--- src/rtl/down_counter_timer_if.sv ---
// down_counter_timer_if: control and status bundle between a timer and the block that drives it
interface down_counter_timer_if #(parameter int WIDTH = 4);
    logic             enable;
    logic             load;
    logic [WIDTH-1:0] data_in;
    logic             auto_reload;
    logic [WIDTH-1:0] count;
    logic             underflow;
    logic             zero;
    logic             busy;
    modport master(output enable, load, data_in, auto_reload, input count, underflow, zero, busy);
    modport slave(input enable, load, data_in, auto_reload, output count, underflow, zero, busy);
endinterface

--- src/rtl/down_counter_timer.sv ---
// down_counter_timer: loadable down counter with prescaler, one-shot/periodic modes and underflow pulse
module down_counter_timer #(
    parameter int WIDTH    = 4,
    parameter int PRESCALE = 1
) (
    input logic clk,
    input logic rst,
    down_counter_timer_if.slave bus
);
    localparam int PW = PRESCALE > 1 ? $clog2(PRESCALE) : 1;
    typedef enum logic [1:0] {IDLE, RUN, EXPIRED} state_t;
    state_t           r_state, w_next_state;
    logic [WIDTH-1:0] r_count, r_reload, w_next_count;
    logic [PW-1:0]    r_presc;
    logic             r_underflow, w_underflow, w_tick;
    assign w_tick = bus.enable && r_presc == PW'(PRESCALE - 1);
    always_ff @(posedge clk or negedge rst) begin
        if (!rst) begin
            r_state     <= IDLE;
            r_count     <= '0;
            r_reload    <= '0;
            r_presc     <= '0;
            r_underflow <= 1'b0;
        end else begin
            r_state     <= w_next_state;
            r_count     <= w_next_count;
            r_underflow <= w_underflow;
            r_reload    <= bus.load ? bus.data_in : r_reload;
            r_presc     <= bus.load ? '0 : !bus.enable ? r_presc : w_tick ? '0 : r_presc + 1'b1;
        end
    end
    // load outranks a coinciding tick, so a zero-count tick is swallowed on a load edge
    always_comb begin
        w_next_state = r_state;
        w_next_count = r_count;
        w_underflow  = 1'b0;
        if (bus.load) begin
            w_next_state = RUN;
            w_next_count = bus.data_in;
        end else if (r_state == RUN && w_tick) begin
            if (r_count != '0) begin
                w_next_count = r_count - 1'b1;
            end else begin
                w_underflow = 1'b1;
                if (bus.auto_reload) w_next_count = r_reload;
                else w_next_state = EXPIRED;
            end
        end
    end
    assign bus.count     = r_count;
    assign bus.underflow = r_underflow;
    assign bus.zero      = r_count == '0;
    assign bus.busy      = r_state == RUN;
endmodule

--- src/flat_wrapper.sv ---
// flat-port wrapper written by rule: the top's interface ports become plain ports
module down_counter_timer_flat 
#(
    parameter int WIDTH    = 4,
    parameter int PRESCALE = 1
)
  (clk, rst, bus_enable, bus_load, bus_data_in, bus_auto_reload, bus_count, bus_underflow, bus_zero, bus_busy);
  down_counter_timer_if #(.WIDTH(WIDTH)) bus_i ();
  input logic clk;
  input logic rst;
  input wire logic [$bits(bus_i.enable)-1:0] bus_enable;
  input wire logic [$bits(bus_i.load)-1:0] bus_load;
  input wire logic [$bits(bus_i.data_in)-1:0] bus_data_in;
  input wire logic [$bits(bus_i.auto_reload)-1:0] bus_auto_reload;
  output wire logic [$bits(bus_i.count)-1:0] bus_count;
  output wire logic [$bits(bus_i.underflow)-1:0] bus_underflow;
  output wire logic [$bits(bus_i.zero)-1:0] bus_zero;
  output wire logic [$bits(bus_i.busy)-1:0] bus_busy;
  assign bus_i.enable = bus_enable;
  assign bus_i.load = bus_load;
  assign bus_i.data_in = bus_data_in;
  assign bus_i.auto_reload = bus_auto_reload;
  assign bus_count = bus_i.count;
  assign bus_underflow = bus_i.underflow;
  assign bus_zero = bus_i.zero;
  assign bus_busy = bus_i.busy;
  down_counter_timer #(.WIDTH(WIDTH), .PRESCALE(PRESCALE)) u_core (.clk(clk), .rst(rst), .bus(bus_i));
endmodule
--- config.mk ---
export PLATFORM = asap7
export DESIGN_NAME = down_counter_timer_flat
export DESIGN_NICKNAME = d
export VERILOG_FILES = /design/src/rtl/down_counter_timer_if.sv /design/src/rtl/down_counter_timer.sv /design/src/flat_wrapper.sv
export SDC_FILE = /design/constraint.sdc
export NUM_CORES = 1
export LEC_CHECK = 0
export BUFFER_PORTS_ARGS = -buffer_cell BUFx3_ASAP7_75t_R
export CORE_MARGIN = 1
export CORE_UTILIZATION = 56
export CORNER = TC
export CTS_BUF_LIST = BUFx4_ASAP7_75t_R BUFx8_ASAP7_75t_R
export DETAILED_ROUTE_END_ITERATION = 12
export PLACE_DENSITY = 0.89
export SLEW_MARGIN = 20
export SYNTH_ARGS = -nofsm -noshare
export SYNTH_HDL_FRONTEND = slang
export SYNTH_SLANG_ARGS = --single-unit
--- constraint.sdc ---
# times in ps, capacitances in fF
create_clock -name clk -period 320 [get_ports clk]
set_clock_uncertainty 10 [all_clocks]
set_input_delay 0 -clock clk [delete_from_list [all_inputs] [get_ports clk]]
set_output_delay 0 -clock clk [all_outputs]
set_load 1 [all_outputs]
# [Yosys cells after proc, flatten, opt, wreduce, memory -nomap -nowiden]
# Cells that the tools add are included.
[word_totals] ff_bits=12 in_bits=9 out_inout_bits=7 elab_cells=34
[op_classes] addsub=2 eq_ne=3 n_mux=14 bitwise=1 reduce_logical=9
[ops] cell="two-way mux 4 bit" count=4
[ops] cell="two-way mux 2 bit" count=4
[ops] cell="two-way mux 1 bit" count=6
[ops] cell="zero test 4 bit" count=1
[ops] cell="!= test 2 bit (second input constant)" count=2
[ops] cell="nonzero test 2 bit" count=2
[ops] cell="nonzero test 4 bit" count=1
[ops] cell="subtractor 4 x 1 -> 4 bit (second input constant)" count=1
[ops] cell="AND reduction 3 bit" count=1
[ops] cell="nonzero test 3 bit" count=1
[ops] cell="equality test 2 x 1 -> 1 bit (second input constant)" count=1
[ops] cell="logical AND 1 bit" count=2
[ops] cell="AND reduction 2 bit" count=1
[ops] cell="adder 1 bit (second input constant)" count=1
[ops] cell="inverter 1 bit" count=1

# [Longest topological paths before layout]
# Gate-level depths: netlist of run 1.
[logic_depth] depth_word=5 depth_mapped=6 mapped_depth_nobuf=4

# [Worst setup path after synthesis of run 1]
# OpenSTA, ideal clock, no wires.
[synth_timing] path_type="reg2reg" startpoint="register u_core.r_count[0], in the netlist u_core.bus.count[0]" endpoint="register u_core.r_count[1], in the netlist u_core.bus.count[1]" setup_time_ps=22.3 t_arrival_ps=202.3 required_time_ps=287.7 setup_slack_ps=85.4 path_stages_with_launch=6 n_path_buf=1 period_less_slack_ps=234.6 path_cell_list="DFFASRHQNx1 > AND4x1 > BUFx6f > AND2x2 > OR5x1 > OAI21x1"
[synth_between] elab_chain_cells=4 word_cells_on_any_way=7 cone_classes="add/sub (1); mux (3); reduce/logical (3)"
[synth_lines] item="start: declaration" line_no="down_counter_timer.sv:13" text="logic [WIDTH-1:0] r_count, r_reload, w_next_count;"
[synth_lines] item="start signal: assignment" line_no="down_counter_timer.sv:26" text="r_count <= w_next_count;"
[synth_lines] item="subtractor 4 x 1 -> 4 bit or nonzero test 4 bit (tied branches)" line_no="down_counter_timer.sv:42, down_counter_timer.sv:41"
[synth_lines] item="two-way mux 4 bit" line_no="down_counter_timer.sv:41" text="if (r_count != '0) begin"
[synth_lines] item="two-way mux 4 bit" line_no="down_counter_timer.sv:40" text="end else if (r_state == RUN && w_tick) begin"
[synth_lines] item="two-way mux 4 bit" line_no="down_counter_timer.sv:37" text="if (bus.load) begin"
# Parallel ways exist; a longest one is shown, timed or not. The select of a mux whose other input is x is not followed.
# A chain may end at the register's enable or synchronous reset.

# [Final worst setup path of run 1]
[layout_timing] startpoint="register u_core.r_count[1], in the netlist u_core.bus.count[1]" endpoint="register u_core.r_state[1]"
[layout_between] elab_chain_cells=3
[layout_lines] item="nonzero test 4 bit" line_no="down_counter_timer.sv:41"
[layout_lines] item="!= test 2 bit (no source line)"
[layout_lines] item="AND reduction 3 bit (no source line)"
[layout_lines] item="end signal: assignment" line_no="down_counter_timer.sv:25" text="r_state <= w_next_state;"
[layout_lines] item="end: declaration" line_no="down_counter_timer.sv:12" text="state_t r_state, w_next_state;"
# No other way between the ends.

==> results of run 1 <==
[cell usage after synthesis]
cell type	number	share of area, %
AND4x2	3	3.6
AND5x1	1	1.2
AO21x1	4	3.6
AND3x1	4	3.6
OA21x2	2	2.1
BUFx6f	2	3.0
AOI21x1	1	1.2
OR4x1	1	1.0
AO221x2	1	1.6
DFFASRHQNx1	12	46
AND2x2	4	3.6
OR5x1	1	1.2
OAI21x1	2	2.4
TIEHIx1	1	0.45
NAND2x1	2	1.8
INVx1	14	6.2
BUFx2	2	1.5
OA211x2	1	1.2
AOI211x1	1	1.8
NAND2x2	1	1.5
NOR2x1	4	3.6
XOR2x2	1	1.6
OR3x1	2	1.8
AND4x1	2	2.1
OR2x2	1	0.89
AO221x1	1	1.5
[worst max-delay path: stages, from the launching register on]
cell and delay, ps:
DFFASRHQNx1 84, AND4x1 60, AND2x2 32, NAND2x1 12
AOI21x1 14, BUFx2 20
[cell families (layout without fill, tap and decap cells)]
group	after synthesis	in the layout	synth area share, %
flops	12	12	46.29
other cells	1	12	0.4451
simple gates	26	26	25.67
xor+xnor	1	1	1.632
compound gates	13	13	15.28
buf+inv	18	56	10.68
[layer usage]
metal / vias to the layer above / wire [um] / GRT usage [%]
M7: - / 0 / 0
M6: 0 / 0 / 0
M5: 0 / 6 / 2.761
M4: 11 / 17 / 2.342
M3: 55 / 115 / 17.40
M2: 410 / 65 / 14.89
M1: 322 / - / -
[through the flow]
| step | setup WS, ps | hold WS (ps) | utilization [%] | instance area (um2) |
|---|---|---|---|---|
| floorplan | 85.36 | -31.16 | - | 10.31 |
| global placement | 80.43 | -10.09 | 71.60 | 12.06 |
| detailed placement | 76.50 | -10.20 | 71.60 | 12.06 |
| CTS | 77.70 | 2.112 | 84.42 | 14.22 |
| global route | 65.50 | 2.517 | 84.42 | 14.22 |
| finish | 73.29 | 1.651 | 84.42 | 14.22 |
[layout make-up]
cell class / instances / area share (%)
Clock buffer: 4 / 3.385
Tap cell: 30 / 6.154
Tie cell: 12 / 3.692
Sequential cell: 12 / 32.00
Inverter: 14 / 4.308
Multi-Input combinational cell: 40 / 29.44
Timing Repair Buffer: 38 / 21.03
[state kept, by name (all words and copies together) (netlist names)]
signal and cells:
u_core.r_presc 1, u_core.bus.underflow 1, u_core.bus.count 4, u_core.r_reload 4
u_core.r_state 2
[repair_timing]
item                                    in CTS  in global routing
setup buffers                                0                  0
hold buffers                                23                  0
endpoints found under the setup margin       0                  0
endpoints found under the hold margin       24                  0
[power groups by stage]
stage          clock [mW]  combinational (mW)  sequential [mW]
2_1_floorplan           0              0.0279           0.0429
3_3_place_gp            0              0.0327           0.0446
3_5_place_dp            0              0.0330           0.0448
4_1_cts            0.0420              0.0375           0.0441
5_1_grt            0.0430              0.0395           0.0447
6_report           0.0419              0.0378           0.0443
[worst paths after layout]
path,from,endpoint,depth (start not counted)
min in group clk,bus_auto_reload,u_core.bus.count[3],4
worst max register to register,u_core.bus.count[1],u_core.r_state[1],5
max in group asynchronous,rst,u_core.bus.count[0],5
worst max-delay path,u_core.bus.count[1],u_core.r_state[1],5
worst min register to register,u_core.r_reload[1],u_core.r_reload[1],1
worst min-delay path,rst,u_core.r_reload[0],5
==> impl_metrics.yaml, run 1 <==
status:
  outcome: "finished clean"
layout:
  n_antenna_cell: 0
  instances_no_fill: 150
  fin_nets: 130
  num-fill-cells: 74
  multiInputGateArea_um2: 4.184
  layout_commonest_cell: "BUFx2"
  syn_to_final_growth_pct: 44.66
  final_cell_mix: "BUFx2 (23), BUFx3 (15), INVx1 (14), DFFASRHQNx1 (12), TIEHIx1 (12)"
  regArea_um2: 4.549
  drive_gt1_share_pct: 46.67
synth:
  synthDistinctLibCells: 26
  netlist_instances: 71
  synth_area_um2: 9.827
  syn_area_per_cell_um2: 0.1384
  yosys_register_bits: 12
  yosysSeqAreaShare_pct: 46.29
  ys_warn_count: 1
floorplan:
  initial_core_util_pct: 58.36
  dieArea_um2: 38.30
  die_width_um: 6.189
  rows: 15
  io_pins: 16
  fp.dieH_um: 6.189
  core_region_area_um2: 16.84
detailed_routing:
  initialDrtViolationCount: 29
  routed_wl_um: 204
  routed_via_density: 5.320
  ant_nets: 0
  dr.pass1.iters: 3
  drc: 0
  vias: 798
  avgRoutedWirePerCell_um: 1.360
pwr:
  ir_drop_mv: 2.702
  power_mw: 0.1240
  internal-power_mw: 0.08702
  p_switching_mw: 0.03699
  clock_power_share_pct: 33.8
  switching_share_pct: 29.82
  pwr-share-seq_pct: 35.7
  combPwrFrac_pct: 30.5
  leakage_nw: 10.08
  p_per_area_mw_per_mm2: 8724
setup_path:
  worstSetupPathType: "reg -> reg"
  worstPathRequired_ps: 344
  crit_fanout: 8
  rrSetupSlack_ps: 73
  startpoint_type: "flip-flop"
  cp.arrival_ps: 270
  cp-end-kind: "flip-flop"
sta:
  min_period_ps: 246.7
  rsz0062_at_grt: "false"
  finalSetupTns_ps: 0
  setup_viol: 0
  relSlewSlack_pct: 79.20
  tightestPinTransition_ps: 66.56
  fin_crit_sh_pct: 77.10
  finalHoldViolCount: 0
  drv_slew: 0
  clock.fmax_ghz: 4.053
global_route:
  grt_pass1_wl_um: 348
  grt_max_degree: 16
  grt_pass1_vias: 793
  grt_use_total_pct: 7.703
  globalRouteOverflowTotal: 0
min_path:
  hold_class: "in -> async"
clocking:
  cts_tree: "built"
  clockBufferDepth: 2
  clock_latency_ps: 48
  h-tree-depth: 1
  cts_buffers: 3
  cts_sinks: 12
  clk_pin_slew_worst_paths_ps: 17
  cts_resized: 0
  root_buffer: "BUFx4"
placement:
  io_buffers: 15
  dp_hpwl_um: 136
  gp_congestion: 0.5082
  placed_cells: 123
job:
  cap_violations: 0
Power figures use the tool's default switching activity.
==> run 2: changes to the inputs <==
Settings changed: ABC_AREA from default to 1, PLACE_DENSITY 0.89 to 0.88.
Clock period 320 ps to 230 ps, I/O delays scaled along.
==> run 2 against run 1 <==
Compared with the run above: clock power increased by 40%; total power increased by 62%; synthesized area up 9.6%.
==> impl_metrics.yaml, run 2 <==
placement:
  gp_congestion: 0.4667
  io_buffers: 15
  dp_hpwl_um: 142.1
setup_path:
  crit_fanout: 4
  worstSetupPathType: "reg -> out"
  startpoint_type: "flip-flop"
  cp.arrival_ps: 210
  cp-end-kind: "output pin"
  worstPathRequired_ps: 220
clocking:
  clock_latency_ps: 48
  cts_resized: 0
  h-tree-depth: 1
  cts_tree: "built"
  clk_pin_slew_worst_paths_ps: 17
  root_buffer: "BUFx4"
  cts_buffers: 3
  clockBufferDepth: 2
  cts_sinks: 12
pwr:
  ir_drop_mv: 3.616
  leakage_nw: 11.14
  power_mw: 0.2011
  p_per_area_mw_per_mm2: 12760
layout:
  layout_commonest_cell: "BUFx2"
  syn_to_final_growth_pct: 46.27
  final_cell_mix: "BUFx2 (23), BUFx3 (21), INVx1 (13), DFFASRHQNx1 (12), TIEHIx1 (12)"
  fin_nets: 144
  n_antenna_cell: 0
  drive_gt1_share_pct: 46.27
  final_util_pct: 90.08
status:
  outcome: "finished clean"
detailed_routing:
  vias: 840
  drc: 0
  ant_nets: 0
  avgRoutedWirePerCell_um: 1.299
  routed_via_density: 5.122
  routed_wl_um: 213
  initialDrtViolationCount: 9
  dr.pass1.iters: 3
synth:
  yosysMostFrequentCell: "INVx1"
  yosysSeqAreaShare_pct: 42.22
  synth.area.top_cells: "DFFASRHQNx1 (42%), AOI21x1 (6.5%), NAND2x1 (6.5%)"
  synth_top_area_cell: "DFFASRHQNx1"
  netlist_instances: 78
  synth_common_cells: "INVx1 (13), DFFASRHQNx1 (12), NAND2x1 (8)"
  yosys_register_bits: 12
  synthArstFlopShare_pct: 100.0
  synth_top_area_share_pct: 42.22
  syn_area_per_cell_um2: 0.1381
  synthDistinctLibCells: 20
  synth_area_um2: 10.78
  ys_warn_count: 1
  ys.flop_type: "DFFASRHQNx1"
min_path:
  hold_class: "in -> async"
sta:
  tightestPinTransition_ps: 86.27
  clock.fmax_ghz: 4.553
  relSlewSlack_pct: 73.04
  drv_slew: 0
  fin_crit_sh_pct: 95.49
  min_period_ps: 219.6
  finalSetupTns_ps: 0
  finalHoldViolCount: 0
  rsz0062_at_grt: "false"
  setup_viol: 0
global_route:
  grt_use_total_pct: 7.022
  globalRouteOverflowTotal: 0
  grt_pass1_wl_um: 367
  grt_max_degree: 13
  grt_pass1_vias: 850
floorplan:
  io_pins: 16
  dieArea_um2: 40.78
  core_region_area_um2: 17.50
  rows: 15
  fp.dieH_um: 6.386
  initial_core_util_pct: 61.59
  die_width_um: 6.386
job:
  cap_violations: 0
run 2: cell count changes in the layout (fill, tap and decap cells not counted), moves of 2 or more:
cell / before / now
OR3x1: 2 / 0
AND4x2: 3 / 0
BUFx3: 15 / 21
AOI21x1: 1 / 6
NOR3x1: 0 / 3
AND4x1: 2 / 0
AND2x2: 4 / 6
NAND2x1: 2 / 8
NAND2x2: 1 / 3
OAI21x1: 2 / 5
AND3x1: 4 / 2
NOR2x1: 4 / 6
run 2: cells by family after synthesis:
group | after synthesis | synth area share [%]
AOI/OAI and AO/OA | 16 | 16.10
xor gates and xnor gates | 1 | 1.488
buffers and inverters | 17 | 9.202
DFF | 12 | 42.22
other | 1 | 0.4060
and+or+nand+nor | 31 | 30.58
run 2: worst paths after layout:
check | start | to | slack [ps] | cells after the start
max reg2reg | u_core.bus.count[3] | u_core.bus.count[1] | 12 | 6
min reg2reg | u_core.r_state[0] | u_core.r_state[0] | 49 | 1
min | rst | u_core.r_reload[2] | 4 | 5
min in group clk | bus_enable | u_core.r_presc | 6 | 5
max in group asynchronous | rst | u_core.r_state[0] | 188 | 5
max | u_core.bus.count[2] | bus_zero | 10 | 4
run 2: final cells by class:
cell class	instances	area [um2]
well taps	30	0.8748
flip-flops and latches	12	4.549
clock buffers	4	0.4811
tie cells	12	0.5249
multi-input cells	48	5.190
fillers	64	1.735
repair buffers	44	3.514
inverters	14	0.6269
run 2: stage by stage:
step / std cells / hold WS (ps) / area, um2 / setup WS [ps]
global route: 164 / 4.479 / 15.76 / 3.476
detailed placement: 136 / -10.36 / 13.52 / 11.71
finish: 164 / 4.464 / 15.76 / 10.37
CTS: 163 / 1.927 / 15.67 / 8.316
global placement: 136 / -10.14 / 13.52 / 15.40
floorplan: 89 / -31.16 / 11.26 / 0.2789
run 2: power by group:
group          switching [mW]  leakage, nW  internal (mW)
logic                  0.0430         8.53         0.0391
clock network          0.0209        0.597         0.0379
registers             0.00567         2.01         0.0544
run 2: per-layer routing:
| layer | global-route usage [%] | wire [um] | vias up |
|---|---|---|---|
| M7 | 0 | 0 | - |
| M6 | 0 | 0 | 0 |
| M5 | 2.920 | 8 | 0 |
| M4 | 2.347 | 16 | 12 |
| M3 | 14.27 | 111 | 40 |
| M2 | 14.85 | 76 | 451 |
| M1 | - | - | 337 |
run 2: worst max-delay path: stages, from the launching register on:
cell and delay, ps:
DFFASRHQNx1 71, NAND2x2 29, NOR2x2 18, BUFx3 24, BUFx3 19
run 2: timing repair:
action	4_1_cts	5_1_grt
setup buffers	0	1
endpoints found under the setup margin	0	1
hold endpoints to repair	23	0
hold buffers	23	0
==> run 3: changes to the inputs <==
Settings changed: CORE_UTILIZATION 56 to 30, PLACE_DENSITY 0.88 to 0.57.
Clock period 230 ps to 260 ps, I/O delays scaled along.
==> run 3 against run 2 <==
Compared with the run above: cell area rose by 2.0%; worst hold slack got worse by 3.0 ps; worst setup slack gained 1.4 ps; combinational power down 14%; sequential power shrank 11%; register-to-register slack about the same; routed wire length fell by 7.5%.
==> impl_metrics.yaml, run 3 (synthesis results as in run 2) <==
global_route:
  globalRouteOverflowTotal: 0
  grt_pass1_vias: 818
  grt_max_degree: 13
  grt_use_total_pct: 4.124
  grt_pass1_wl_um: 335
sta:
  clock.fmax_ghz: 4.029
  relSlewSlack_pct: 73.64
  setup_viol: 0
  finalHoldViolCount: 0
  min_period_ps: 248.2
  fin_crit_sh_pct: 95.46
  drv_slew: 0
  rsz0062_at_grt: "false"
  finalWorstSetupSlack_ps: 11.81
  finalSetupTns_ps: 0
  tightestPinTransition_ps: 84.34
clocking:
  clockBufferDepth: 2
  clk_pin_slew_worst_paths_ps: 17
  cts_buffers: 3
  cts_tree: "built"
  root_buffer: "BUFx4"
  clock_latency_ps: 49
  cts_resized: 0
  h-tree-depth: 1
  cts_sinks: 12
floorplan:
  io_pins: 16
  die_width_um: 7.992
  core_region_area_um2: 33.68
  initial_core_util_pct: 31.99
  rows: 21
  fp.dieH_um: 7.992
  dieArea_um2: 63.87
detailed_routing:
  initialDrtViolationCount: 21
  routed_via_density: 4.636
  dr.pass1.iters: 2
  vias: 816
  avgRoutedWirePerCell_um: 1.119
  drc: 0
  routed_wl_um: 197
  ant_nets: 0
placement:
  dp_slack_ps: 23.98
  gp_congestion: 0.4569
  io_buffers: 15
  dp_hpwl_um: 152.4
pwr:
  pwr-share-seq_pct: 30.2
  ir_drop_mv: 2.552
  combPwrFrac_pct: 40.1
  clock_power_share_pct: 29.7
  internal-power_mw: 0.1157
  switching_share_pct: 34.50
  p_switching_mw: 0.06097
  p_per_area_mw_per_mm2: 10990
  leakage_nw: 11.03
setup_path:
  worstSetupPathType: "reg -> reg"
  startpoint_type: "flip-flop"
  cp-end-kind: "flip-flop"
  rrSetupSlack_ps: 12
  crit_fanout: 5
  r2r-end: "u_core.bus.count[1]"
  worstPathRequired_ps: 283
  cp.arrival_ps: 271
  worst-r2r-cell-count: 7
  crit_start: "u_core.bus.count[3]"
  timing.rr.start: "u_core.bus.count[3]"
layout:
  n_antenna_cell: 0
  drive_gt1_share_pct: 46.27
  syn_to_final_growth_pct: 49.25
  final_cell_mix: "BUFx2 (25), BUFx3 (19), INVx1 (13), DFFASRHQNx1 (12), TIEHIx1 (12)"
  num-fill-cells: 188
  layout_commonest_cell: "BUFx2"
  fin_nets: 144
job:
  cap_violations: 0
min_path:
  hold_class: "in -> async"
status:
  outcome: "finished clean"
-- run 3: per-stage QoR --
step	std cells	hold WS, ps	cell area (um2)	util, %	total power [mW]
floorplan	89	-31.16	11.26	-	0.1029
global placement	146	-9.767	13.69	40.65	0.1172
CTS	175	3.006	15.99	47.49	0.1775
detailed placement	146	-9.611	13.69	40.65	0.1175
finish	176	1.453	16.08	47.75	0.1767
global route	176	3.664	16.08	47.75	0.1837
-- run 3: area by class of cell --
class	count	area, um2	area share [%]
clock buffer	4	0.4811	2.992
tie	12	0.5249	3.264
sequential	12	4.549	28.29
timing repair buffer	44	3.485	21.67
tap	42	1.225	7.616
inverter	14	0.6269	3.898
multi-input combinational	48	5.190	32.28
-- run 3: how the worst max path moves through the flow --
| stage | end | cells after the start | slack (ps) |
|---|---|---|---|
| 2_1_floorplan | u_core.bus.count[0] | 5 | 30 |
| 3_3_place_gp | u_core.bus.count[1] | 6 | 29 |
| 3_5_place_dp | u_core.bus.count[2] | 6 | 24 |
| 4_1_cts | u_core.bus.count[1] | 7 | 8 |
| 5_1_grt | u_core.bus.count[1] | 7 | 3 |
| 6_report | u_core.bus.count[1] | 7 | 12 |
-- run 3: repair_timing --
item / CTS / global route
endpoints found under the setup margin: 0 / 1
setup buffers: 0 / 1
hold buffers: 25 / 0
hold endpoints to repair: 23 / 0
-- run 3: metal layers --
| metal | wire length [um] | share of wire [%] | up-vias | track usage, % |
|---|---|---|---|---|
| M6 | 0 | 0 | 0 | 0 |
| M5 | 8 | 4.1 | 2 | 1.975 |
| M4 | 13 | 6.6 | 13 | 1.508 |
| M7 | 0 | 0 | - | 0 |
| M3 | 99 | 50 | 29 | 8.577 |
| M1 | - | - | 337 | - |
| M2 | 75 | 38 | 435 | 8.142 |
-- run 3: power by group through the flow --
stage | logic, mW | registers (mW) | clock network (mW)
3_3_place_gp | 0.0627 | 0.0545 | 0
4_1_cts | 0.0709 | 0.0535 | 0.0532
2_1_floorplan | 0.0491 | 0.0539 | 0
3_5_place_dp | 0.0630 | 0.0545 | 0
6_report | 0.0709 | 0.0533 | 0.0525
5_1_grt | 0.0747 | 0.0537 | 0.0553
-- run 3: critical path, cell delays in order, from the launching register on --
cell and delay [ps]:
DFFASRHQNx1 74, NAND2x2 23, NOR2x2 23, NAND2x2 16, AOI21x1 33, NAND2x1 17
NAND2x1 15, BUFx2 19
